===== config.mk =====
export PLATFORM = asap7
export DESIGN_NAME = prbs_lfsr_gen
export DESIGN_NICKNAME = d
export VERILOG_FILES = /design/src/rtl/prbs_pkg.sv /design/src/rtl/prbs_lfsr_chk.sv /design/src/rtl/prbs_lfsr_gen.sv
export SDC_FILE = /design/constraint.sdc
export NUM_CORES = 1
export LEC_CHECK = 0
export BUFFER_PORTS_ARGS = -buffer_cell BUFx2_ASAP7_75t_R
export CAP_MARGIN = 20
export CORE_MARGIN = 1
export CORE_UTILIZATION = 53
export CORNER = TC
export DETAILED_ROUTE_END_ITERATION = 6
export PLACE_DENSITY = 0.85
export SLEW_MARGIN = 25
export SYNTH_ARGS = -nofsm -noshare
export SYNTH_HDL_FRONTEND = slang
export SYNTH_SLANG_ARGS = --single-unit

===== constraint.sdc =====
# times in ps, capacitances in fF
create_clock -name clk -period 330 [get_ports clk]
set_input_delay 16.5 -clock clk [delete_from_list [all_inputs] [get_ports clk]]
set_output_delay 16.5 -clock clk [all_outputs]
set_load 5 [all_outputs]

===== src/rtl/prbs_pkg.sv =====
// prbs_pkg: shared definitions for the PRBS generator and checker.
//   chk_state_e  checker FSM states
//   PRBS7/15/23/31  standard tap masks (bit i set => state[i] feeds back)
//   lfsr_next    one Fibonacci step on a right-aligned state of up to 64 bits
package prbs_pkg;

    typedef enum logic [1:0] {
        SEARCH = 2'd0,
        VERIFY = 2'd1,
        LOCK   = 2'd2
    } chk_state_e;

    localparam logic [6:0]  PRBS7  = 7'h60;          // x^7  + x^6  + 1
    localparam logic [14:0] PRBS15 = 15'h6000;       // x^15 + x^14 + 1
    localparam logic [22:0] PRBS23 = 23'h42_0000;    // x^23 + x^18 + 1
    localparam logic [30:0] PRBS31 = 31'h4800_0000;  // x^31 + x^28 + 1

    // Shift left, feedback into bit 0, then trim to 'width' bits.
    // For width == 64 the shifted mask wraps to zero and the subtraction
    // yields all ones, so no special case is needed.
    function automatic logic [63:0] lfsr_next(input logic [63:0] st,
                                              input logic [63:0] taps,
                                              input int unsigned width);
        logic [63:0] mask;
        mask = (64'd1 << width) - 64'd1;
        return ((st << 1) | {63'd0, ^(st & taps)}) & mask;
    endfunction

endpackage


===== src/rtl/prbs_lfsr_chk.sv =====
// prbs_lfsr_chk: self-synchronising PRBS checker (built with PRBS_CHECKER_EN).
//   clk, rst_n   clock, asynchronous active-high reset
//   chk_in       serial bit under test, qualified by chk_valid
//   chk_locked   high while the FSM is in LOCK
//   chk_errs     saturating count of mismatches seen while locked
module prbs_lfsr_chk
    import prbs_pkg::*;
#(
    parameter int unsigned      WIDTH       = 31,
    parameter logic [WIDTH-1:0] TAPS        = WIDTH'(PRBS31),
    parameter int unsigned      LOSS_THRESH = 8
) (
    input  logic        clk,
    input  logic        rst_n,
    input  logic        chk_in,
    input  logic        chk_valid,
    output logic        chk_locked,
    output logic [15:0] chk_errs
);

    localparam int unsigned CW = $clog2(WIDTH + 1);
    localparam int unsigned MW = $clog2(LOSS_THRESH + 1);
    localparam logic [CW-1:0] CNT_LAST  = CW'(WIDTH - 1);
    localparam logic [MW-1:0] MISS_LAST = MW'(LOSS_THRESH - 1);

    chk_state_e      st_q, st_d;
    logic [WIDTH-1:0] ref_q, ref_d;
    logic [CW-1:0]   cnt_q, cnt_d;
    logic [MW-1:0]   miss_q, miss_d;
    logic [15:0]     errs_q, errs_d;
    logic            locked_q, locked_d;
    logic            pred;
    logic [63:0]     adv;

    always_comb begin
        st_d     = st_q;
        ref_d    = ref_q;
        cnt_d    = cnt_q;
        miss_d   = miss_q;
        errs_d   = errs_q;
        locked_d = locked_q;
        pred     = ^(ref_q & TAPS);
        adv      = lfsr_next(64'(ref_q), 64'(TAPS), WIDTH);
        if (chk_valid) begin
            case (st_q)
                SEARCH: begin
                    ref_d = {ref_q[WIDTH-2:0], chk_in};
                    if (cnt_q == CNT_LAST) begin
                        cnt_d = '0;
                        st_d  = VERIFY;
                    end else begin
                        cnt_d = cnt_q + CW'(1);
                    end
                end
                VERIFY: begin
                    ref_d = {ref_q[WIDTH-2:0], chk_in};
                    if (pred == chk_in) begin
                        if (cnt_q == CNT_LAST) begin
                            cnt_d    = '0;
                            miss_d   = '0;
                            st_d     = LOCK;
                            locked_d = 1'b1;
                        end else begin
                            cnt_d = cnt_q + CW'(1);
                        end
                    end else begin
                        cnt_d = '0;
                        st_d  = SEARCH;
                    end
                end
                LOCK: begin
                    // Free-run on the prediction so isolated errors do not
                    // corrupt the reference.
                    ref_d = adv[WIDTH-1:0];
                    if (pred != chk_in) begin
                        if (errs_q != 16'hFFFF) begin
                            errs_d = errs_q + 16'd1;
                        end
                        if (miss_q == MISS_LAST) begin
                            miss_d   = '0;
                            cnt_d    = '0;
                            st_d     = SEARCH;
                            locked_d = 1'b0;
                        end else begin
                            miss_d = miss_q + MW'(1);
                        end
                    end else begin
                        miss_d = '0;
                    end
                end
                default: begin
                    st_d     = SEARCH;
                    cnt_d    = '0;
                    locked_d = 1'b0;
                end
            endcase
        end
    end

    always_ff @(posedge clk or posedge rst_n) begin
        if (rst_n) begin
            st_q     <= SEARCH;
            ref_q    <= '0;
            cnt_q    <= '0;
            miss_q   <= '0;
            errs_q   <= '0;
            locked_q <= 1'b0;
        end else begin
            st_q     <= st_d;
            ref_q    <= ref_d;
            cnt_q    <= cnt_d;
            miss_q   <= miss_d;
            errs_q   <= errs_d;
            locked_q <= locked_d;
        end
    end

    assign chk_locked = locked_q;
    assign chk_errs   = errs_q;

endmodule


===== src/rtl/prbs_lfsr_gen.sv =====
// prbs_lfsr_gen: Fibonacci LFSR PRBS generator, STEP bits per enabled cycle,
// with seed-load handshake and all-zero lock-up recovery.
// Optional checker compiled in with `define PRBS_CHECKER_EN.
//   clk, rst_n    clock, asynchronous reset (active HIGH despite the name)
//   en            advance STEP steps this cycle
//   load_valid/load_ready/load_data  seed load (load wins over en)
//   dout          bits of last enabled cycle, oldest in MSB
//   dout_valid    registered en (0 on a load cycle)
//   state         current LFSR register
//   lockup        sticky: zero state/seed was replaced by SEED
//   chk_*         checker ports (PRBS_CHECKER_EN only)
module prbs_lfsr_gen
    import prbs_pkg::*;
#(
    parameter int unsigned      WIDTH       = 31,
    parameter logic [WIDTH-1:0] TAPS        = WIDTH'(PRBS31),
    parameter logic [WIDTH-1:0] SEED        = WIDTH'(1),
    parameter int unsigned      STEP        = 1,
    parameter int unsigned      LOSS_THRESH = 8
) (
    input  logic             clk,
    input  logic             rst_n,
    input  logic             en,
    input  logic             load_valid,
    output logic             load_ready,
    input  logic [WIDTH-1:0] load_data,
    output logic [STEP-1:0]  dout,
    output logic             dout_valid,
    output logic [WIDTH-1:0] state,
    output logic             lockup
`ifdef PRBS_CHECKER_EN
    ,
    input  logic             chk_in,
    input  logic             chk_valid,
    output logic             chk_locked,
    output logic [15:0]      chk_errs
`endif
);

    if (SEED == '0) begin : g_seed_err
        $error("prbs_lfsr_gen: SEED must be non-zero");
    end
    if (WIDTH < 3 || WIDTH > 64) begin : g_width_err
        $error("prbs_lfsr_gen: WIDTH must be 3..64");
    end
    if (STEP < 1 || STEP > 8) begin : g_step_err
        $error("prbs_lfsr_gen: STEP must be 1..8");
    end
    if (LOSS_THRESH < 1) begin : g_thresh_err
        $error("prbs_lfsr_gen: LOSS_THRESH must be at least 1");
    end

    localparam logic [63:0] TAPS64 = 64'(TAPS);

    logic [WIDTH-1:0] state_q, state_d;
    logic [STEP-1:0]  dout_q, dout_d;
    logic             dout_valid_q, dout_valid_d;
    logic             lockup_q, lockup_d;
    logic             load_ready_q;
    logic             load_fire;
    logic [63:0]      walk;
    logic [STEP-1:0]  step_bits;

    assign load_fire = load_valid & load_ready_q;

    // STEP single steps unrolled; first emitted bit lands in the MSB.
    always_comb begin
        walk      = 64'(state_q);
        step_bits = '0;
        for (int unsigned i = 0; i < STEP; i++) begin
            step_bits[STEP-1-i] = walk[WIDTH-1];
            walk = lfsr_next(walk, TAPS64, WIDTH);
        end
    end

    always_comb begin
        state_d      = state_q;
        dout_d       = dout_q;
        dout_valid_d = 1'b0;
        lockup_d     = lockup_q;
        if (load_fire) begin
            if (load_data == '0) begin
                state_d  = SEED;
                lockup_d = 1'b1;
            end else begin
                state_d = load_data;
            end
        end else if (state_q == '0) begin
            state_d  = SEED;
            lockup_d = 1'b1;
        end else if (en) begin
            state_d      = walk[WIDTH-1:0];
            dout_d       = step_bits;
            dout_valid_d = 1'b1;
        end
    end

    always_ff @(posedge clk or posedge rst_n) begin
        if (rst_n) begin
            state_q      <= SEED;
            dout_q       <= '0;
            dout_valid_q <= 1'b0;
            lockup_q     <= 1'b0;
            load_ready_q <= 1'b0;
        end else begin
            state_q      <= state_d;
            dout_q       <= dout_d;
            dout_valid_q <= dout_valid_d;
            lockup_q     <= lockup_d;
            load_ready_q <= 1'b1;
        end
    end

    assign state      = state_q;
    assign dout       = dout_q;
    assign dout_valid = dout_valid_q;
    assign lockup     = lockup_q;
    assign load_ready = load_ready_q;

`ifdef PRBS_CHECKER_EN
    prbs_lfsr_chk #(
        .WIDTH      (WIDTH),
        .TAPS       (TAPS),
        .LOSS_THRESH(LOSS_THRESH)
    ) u_chk (
        .clk       (clk),
        .rst_n     (rst_n),
        .chk_in    (chk_in),
        .chk_valid (chk_valid),
        .chk_locked(chk_locked),
        .chk_errs  (chk_errs)
    );
`endif

endmodule


==> out/metrics.cfg, run 1 <==
[power_and_ir_drop]
p_switching_mw = 0.155
seq_power_share_pct = 37.2
cellPowerDensity_nw_per_um2 = 10200
pwr-share-comb_pct = 42.0
sw_frac_of_total_pct = 38.6
p_leak_nw = 26.5
peakVddDrop_uv = 2010
internal-power_mw = 0.247
p_clk_share_pct = 20.8

[synth]
synthTopCellsByArea = DFFASRHQNx1 42%, OA21x2 9.8%, AO21x1 8.7%, OR3x1 8.7%, AND3x1 8.1%
syn_inst = 245
ys_seq_elements = 35
async_flop_share_pct = 100
syn_avg_cell_area_um2 = 0.128
syn_area_um2 = 31.3
synthDistinctLibCells = 20
yosys_warnings = 1
ys_top_cells_by_count = 36 x INVx1, 35 x DFFASRHQNx1, 31 x AO21x1, 31 x OR3x1, 30 x OA21x2
synth_seq_area_share_pct = 42.4
yosys.area.top_type_share_pct = 42.4
yosys.cell_count.top_type = INVx1
synth_flop_cell = DFFASRHQNx1
synth_top_area_cell = DFFASRHQNx1

[placed_design]
gp_congestion = 0.542
dp_hpwl_um = 568
port_buffers = 69
place_ws_ps = 38.5
place_area_um2 = 38.3

[finish]
num_antenna_cells = 0
fill_cells = 344
num-nets-final = 386
drive_above_1_share_pct = 35.5
design_area_um2 = 39.6
area_growth_syn_to_layout_pct = 26.3

[timing]
fin_crit_ps = 299
finalSetupViolations = 0
worstMarginPinSlew_ps = 168
finalHoldViolCount = 0
rsz0062_at_grt = false
fmax_ghz = 3.35
worst_slew_margin_rel_pct = 47.5
setup_total_negative_slack_ps = 0
timing.final.max_slew_violations = 0
period_share_pct = 90.6
setup_slack_ps = 31.1
skew_ps = 5.89

[clock_tree]
ctsHtreeMaxLevel = 2
holdBufCountCts = 6
tritoncts = built
cts-resized-gates = 0
clk_path_buf_depth = 2
root_buffer = BUFx2
path_clk_slew_ps = 35
cts.sinks = 35
clock_latency_ps = 54
post-cts-setup-buffers = 0
cts_buffers = 5

[worst_setup_path]
cp_max_fo = 24
end_kind = register
worstPathArrival_ps = 336
cp.required_ps = 368
cp-start-kind = register
worstSetupPathType = register to register

[hold_path]
hold_class = input port to register

[routing]
detail-route-antenna-nets = 0
viasPerCell = 6.74
drc_errors = 0
drt-initial-drc-count = 46
routedWlPerCell_um = 1.86
routed_wl_um = 757
num_vias = 2748
dr.pass1.iters = 3

[global_routing]
grt_pass1_vias = 2603
grt_first_pass_wirelength_mm = 1.22
grt_max_degree = 33
grt_overflow = 0
grt_usage_pct = 10.5

[floorplanning]
die_h_um = 9.69
dieArea_um2 = 93.8
initial_core_util_pct = 54.4
fp.dieW_um = 9.69
io_pins = 70
rows = 28
design.core.area_um2 = 57.6

[run_status]
outcome = finished clean

[run]
max_cap_violations = 0

-- state kept, by name, indices dropped and copies added, names as in the netlist --
| signal | cells |
|---|---|
| state | 31 |
| dout | 1 |
| dout_valid | 1 |
| load_ready | 1 |
| lockup | 1 |
-- path summary, 6_finish.rpt --
path	startpoint	endpoint	slack, ps	cells after the start
max in group asynchronous	rst_n	state[17]	214	4
worst min-delay path	load_data[21]	state[21]	11	4
worst min register to register	lockup	lockup	58	1
worst max register to register	state[1]	state[4]	31	6
min in group asynchronous	rst_n	state[25]	15	3
worst max-delay path	state[1]	state[4]	31	6
-- worst max-delay path, stage by stage, from the launching register on --
cell         delay (ps)
DFFASRHQNx1          67
AND4x1               33
AND5x1               42
AND4x1               44
BUFx3                46
OR3x1                25
OA21x2               21
-- cell type report --
type	instances	area [µm²]	share of cell area, %
Clock buffer	7	0.744	1.88
Multi-Input combinational cell	154	14.5	36.7
Tie cell	36	1.57	3.98
Timing Repair Buffer	83	6.17	15.6
Sequential cell	35	13.3	33.5
Inverter	36	1.57	3.98
Tap cell	56	1.63	4.13
Clock inverter	1	0.0729	0.184
-- kinds of logic (layout without fill, tap and decap cells) --
logic type / after synthesis / in the layout / share of synthesized area, %
flip-flops: 35 / 35 / 42.4
buffers and inverters: 55 / 127 / 11.1
other: 1 / 36 / 0.140
XOR/XNOR: 1 / 1 / 0.512
AND/OR/NAND/NOR: 88 / 88 / 25.9
AO/OA/AOI/OAI: 65 / 65 / 20.0
-- per-layer routing --
metal	track usage, %	vias up	wire [µm]
M5	4.56	0	46
M6	0	0	0
M2	23.8	1413	249
M1	-	1022	-
M7	0	-	0
M3	19.9	260	350
M4	3.38	53	110
-- cells in the final DEF, fill, tap and decap left out, drive strengths merged --
master	count
OAI21	3
AND2	2
OR3	31
NAND2	3
AOI22	1
XNOR2	1
AND5	3
TIEHI	36
AND4	6
BUF	90
DFFASRHQN	35
OR5	3
OA21	30
OR4	6
INV	37
NOR2	5
AO21	31
AND3	29
-- power groups by stage --
stage | clock [mW] | sequential [mW] | combinational, mW
3_5_place_dp | 0 | 0.153 | 0.167
5_1_grt | 0.0861 | 0.150 | 0.176
3_3_place_gp | 0 | 0.153 | 0.165
2_1_floorplan | 0 | 0.150 | 0.128
4_1_cts | 0.0830 | 0.149 | 0.169
6_report | 0.0835 | 0.149 | 0.169
-- per-stage QoR --
stage / cells / power [mW] / hold WS (ps) / util, %
floorplan: 280 / 0.278 / 24.2 / -
global placement: 394 / 0.318 / 45.2 / 66.6
detailed placement: 394 / 0.320 / 45.6 / 66.6
CTS: 408 / 0.401 / 9.74 / 68.7
global route: 408 / 0.412 / 9.73 / 68.7
finish: 408 / 0.402 / 11.0 / 68.7
No activity file was read; power rests on OpenSTA's default activity.
==> inputs of run 2 (changes only) <==
--- a/config.mk
+++ b/config.mk
@@ -7,11 +7,13 @@
 export LEC_CHECK = 0
 export BUFFER_PORTS_ARGS = -buffer_cell BUFx2_ASAP7_75t_R
 export CAP_MARGIN = 20
+export CORE_ASPECT_RATIO = 0.7
 export CORE_MARGIN = 1
-export CORE_UTILIZATION = 53
+export CORE_UTILIZATION = 55
 export CORNER = TC
+export CTS_BUF_LIST = BUFx4_ASAP7_75t_R
 export DETAILED_ROUTE_END_ITERATION = 6
-export PLACE_DENSITY = 0.85
+export PLACE_DENSITY = 0.88
 export SLEW_MARGIN = 25
 export SYNTH_ARGS = -nofsm -noshare
 export SYNTH_HDL_FRONTEND = slang
==> run 2 against run 1 <==
Compared with the run above:
- worst hold slack lost 4.9 ps
- critical path type unchanged
- largest cell class unchanged
- sequential share of layout area grew 0.22 points
- combinational power is essentially flat
- die area shrank 2.4%
- global-route usage shrank 0.15 points
- clock power shrank 4.8%
- register-to-register slack lost 22 ps
==> out/metrics.cfg, run 2 (synthesis gave the netlist of run 1 again) <==
[clock_tree]
cts.sinks = 35
clk_path_buf_depth = 2
tritoncts = built
clock_latency_ps = 55
cts_buffers = 5
ctsHtreeMaxLevel = 2
post-cts-setup-buffers = 0
root_buffer = BUFx4
path_clk_slew_ps = 22

[power_and_ir_drop]
p_switching_mw = 0.152
p_leak_nw = 26.6
finalPower_mw = 0.399
pwr-share-comb_pct = 42.5
peakVddDrop_uv = 4540
sw_frac_of_total_pct = 38.1
seq_power_share_pct = 37.6
p_clk_share_pct = 19.9
internal-power_mw = 0.247
cellPowerDensity_nw_per_um2 = 10200

[finish]
largest_register_ffs = 31
num-nets-final = 386
area_growth_syn_to_layout_pct = 25.5
multiInputGateArea_um2 = 14.5
num_antenna_cells = 0
final_common_cell = BUFx2
final_cell_mix = 74 x BUFx2, 36 x INVx1, 36 x TIEHIx1
fill_cells = 310
area.sequential_um2 = 13.3
post-route-util_pct = 70.6
drive_above_1_share_pct = 35.5

[timing]
worstMarginPinSlew_ps = 132
fin_crit_ps = 321
rsz0062_at_grt = false
timing.final.max_slew_violations = 0
period_share_pct = 97.3
finalSetupViolations = 0
skew_ps = 3.64
finalHoldViolCount = 0
setup_total_negative_slack_ps = 0
fmax_ghz = 3.12
worst_slew_margin_rel_pct = 58.7

[floorplanning]
die_h_um = 8.31
dieArea_um2 = 91.6
initial_core_util_pct = 56.3
rows = 23
fp.dieW_um = 11.0
design.core.area_um2 = 55.7
io_pins = 70

[run]
max_cap_violations = 0

[worst_setup_path]
path_depth = 7
r2r_setup_slack_ps = 9
r2r_cells = 7
crit_path_cell_trace = AND4x1 -> AND5x1 -> AND4x1 -> BUFx3 -> NOR2x1 -> AOI22x1 -> BUFx2
crit_buf_inv = 2
crit_family = simple AND/OR/NAND/NOR gates
crit_path_frequent_cell = AND4x1
end_kind = register
cp.required_ps = 367
slowest_stage = DFFASRHQNx1
cp_max_fo = 22
r2r-start = state[1]
crit_path_max_incr_delay_ps = 64
rr_endpoint = state[0]
cp-start-kind = register
worstSetupPathType = register to register
worstPathArrival_ps = 358

[routing]
detail-route-antenna-nets = 0
viasPerCell = 6.98
routedWlPerCell_um = 1.93
drc_errors = 0
drt-initial-drc-count = 67
num_vias = 2780
routed_wl_um = 770
dr.pass1.iters = 4

[global_routing]
grt.m2_usage_pct = 23.6
m4_usage_pct = 4.25
grt_overflow = 0
grt_pass1_vias = 2497
grt_usage_pct = 10.3
busiest_layer = M2
grt_max_degree = 32
grt_first_pass_wirelength_mm = 1.20
grt_use_m3_pct = 19.1

[placed_design]
gp_congestion = 0.558
dp_hpwl_um = 579
port_buffers = 69

[hold_path]
hold_class = input port to async pin

[run_status]
outcome = finished clean

==> run 2: timing repair <==
item                      in CTS  in global routing
hold endpoints to repair      17                  0
hold buffers                   5                  0
gates resized for setup        0                  0
==> run 2: worst min-delay path: cells and delay by family <==
family | cells | cell delay (ps)
buffers and inverters | 3 | 84
==> run 2: worst max-delay path by stage <==
stage	endpoint	slack [ps]	startpoint
after floorplan	state[0]	69	state[7]
final	state[0]	9	state[1]
after global placement	state[0]	36	state[7]
after detailed placement	state[0]	29	state[5]
after CTS	state[0]	12	state[1]
after global routing	state[0]	2	state[1]
==> run 2: through the flow <==
stage	worst slack [ps]	area, µm²	cells	hold slack, ps
floorplan	68.7	32.8	280	24.2
global placement	36.4	38.2	385	45.3
detailed placement	29.1	38.2	385	48.8
CTS	11.7	39.3	398	5.98
global route	2.13	39.3	398	7.15
finish	8.98	39.3	398	6.09
==> run 2: layer usage <==
metal,vias up,routed length (µm),part of all wire [%]
M1,1022,-,-
M2,1408,237,31
M3,304,346,45
M4,46,141,18
M5,0,45,5.8
M6,0,0,0
M7,-,0,0
==> run 2: layout make-up <==
| type | instances | area share, % |
|---|---|---|
| Multi-Input combinational cell | 154 | 37.0 |
| Sequential cell | 35 | 33.8 |
| Timing Repair Buffer | 83 | 15.9 |
| Inverter | 36 | 4.01 |
| Tie cell | 36 | 4.01 |
| Tap cell | 46 | 3.41 |
| Clock buffer | 7 | 1.82 |
| Clock inverter | 1 | 0.148 |
==> run 2: power by group through the flow <==
stage / Clock [mW] / Combinational (mW) / Sequential (mW)
after detailed placement: 0 / 0.168 / 0.153
after floorplan: 0 / 0.128 / 0.150
after global placement: 0 / 0.166 / 0.152
after CTS: 0.0800 / 0.170 / 0.150
final: 0.0795 / 0.170 / 0.150
after global routing: 0.0836 / 0.176 / 0.151
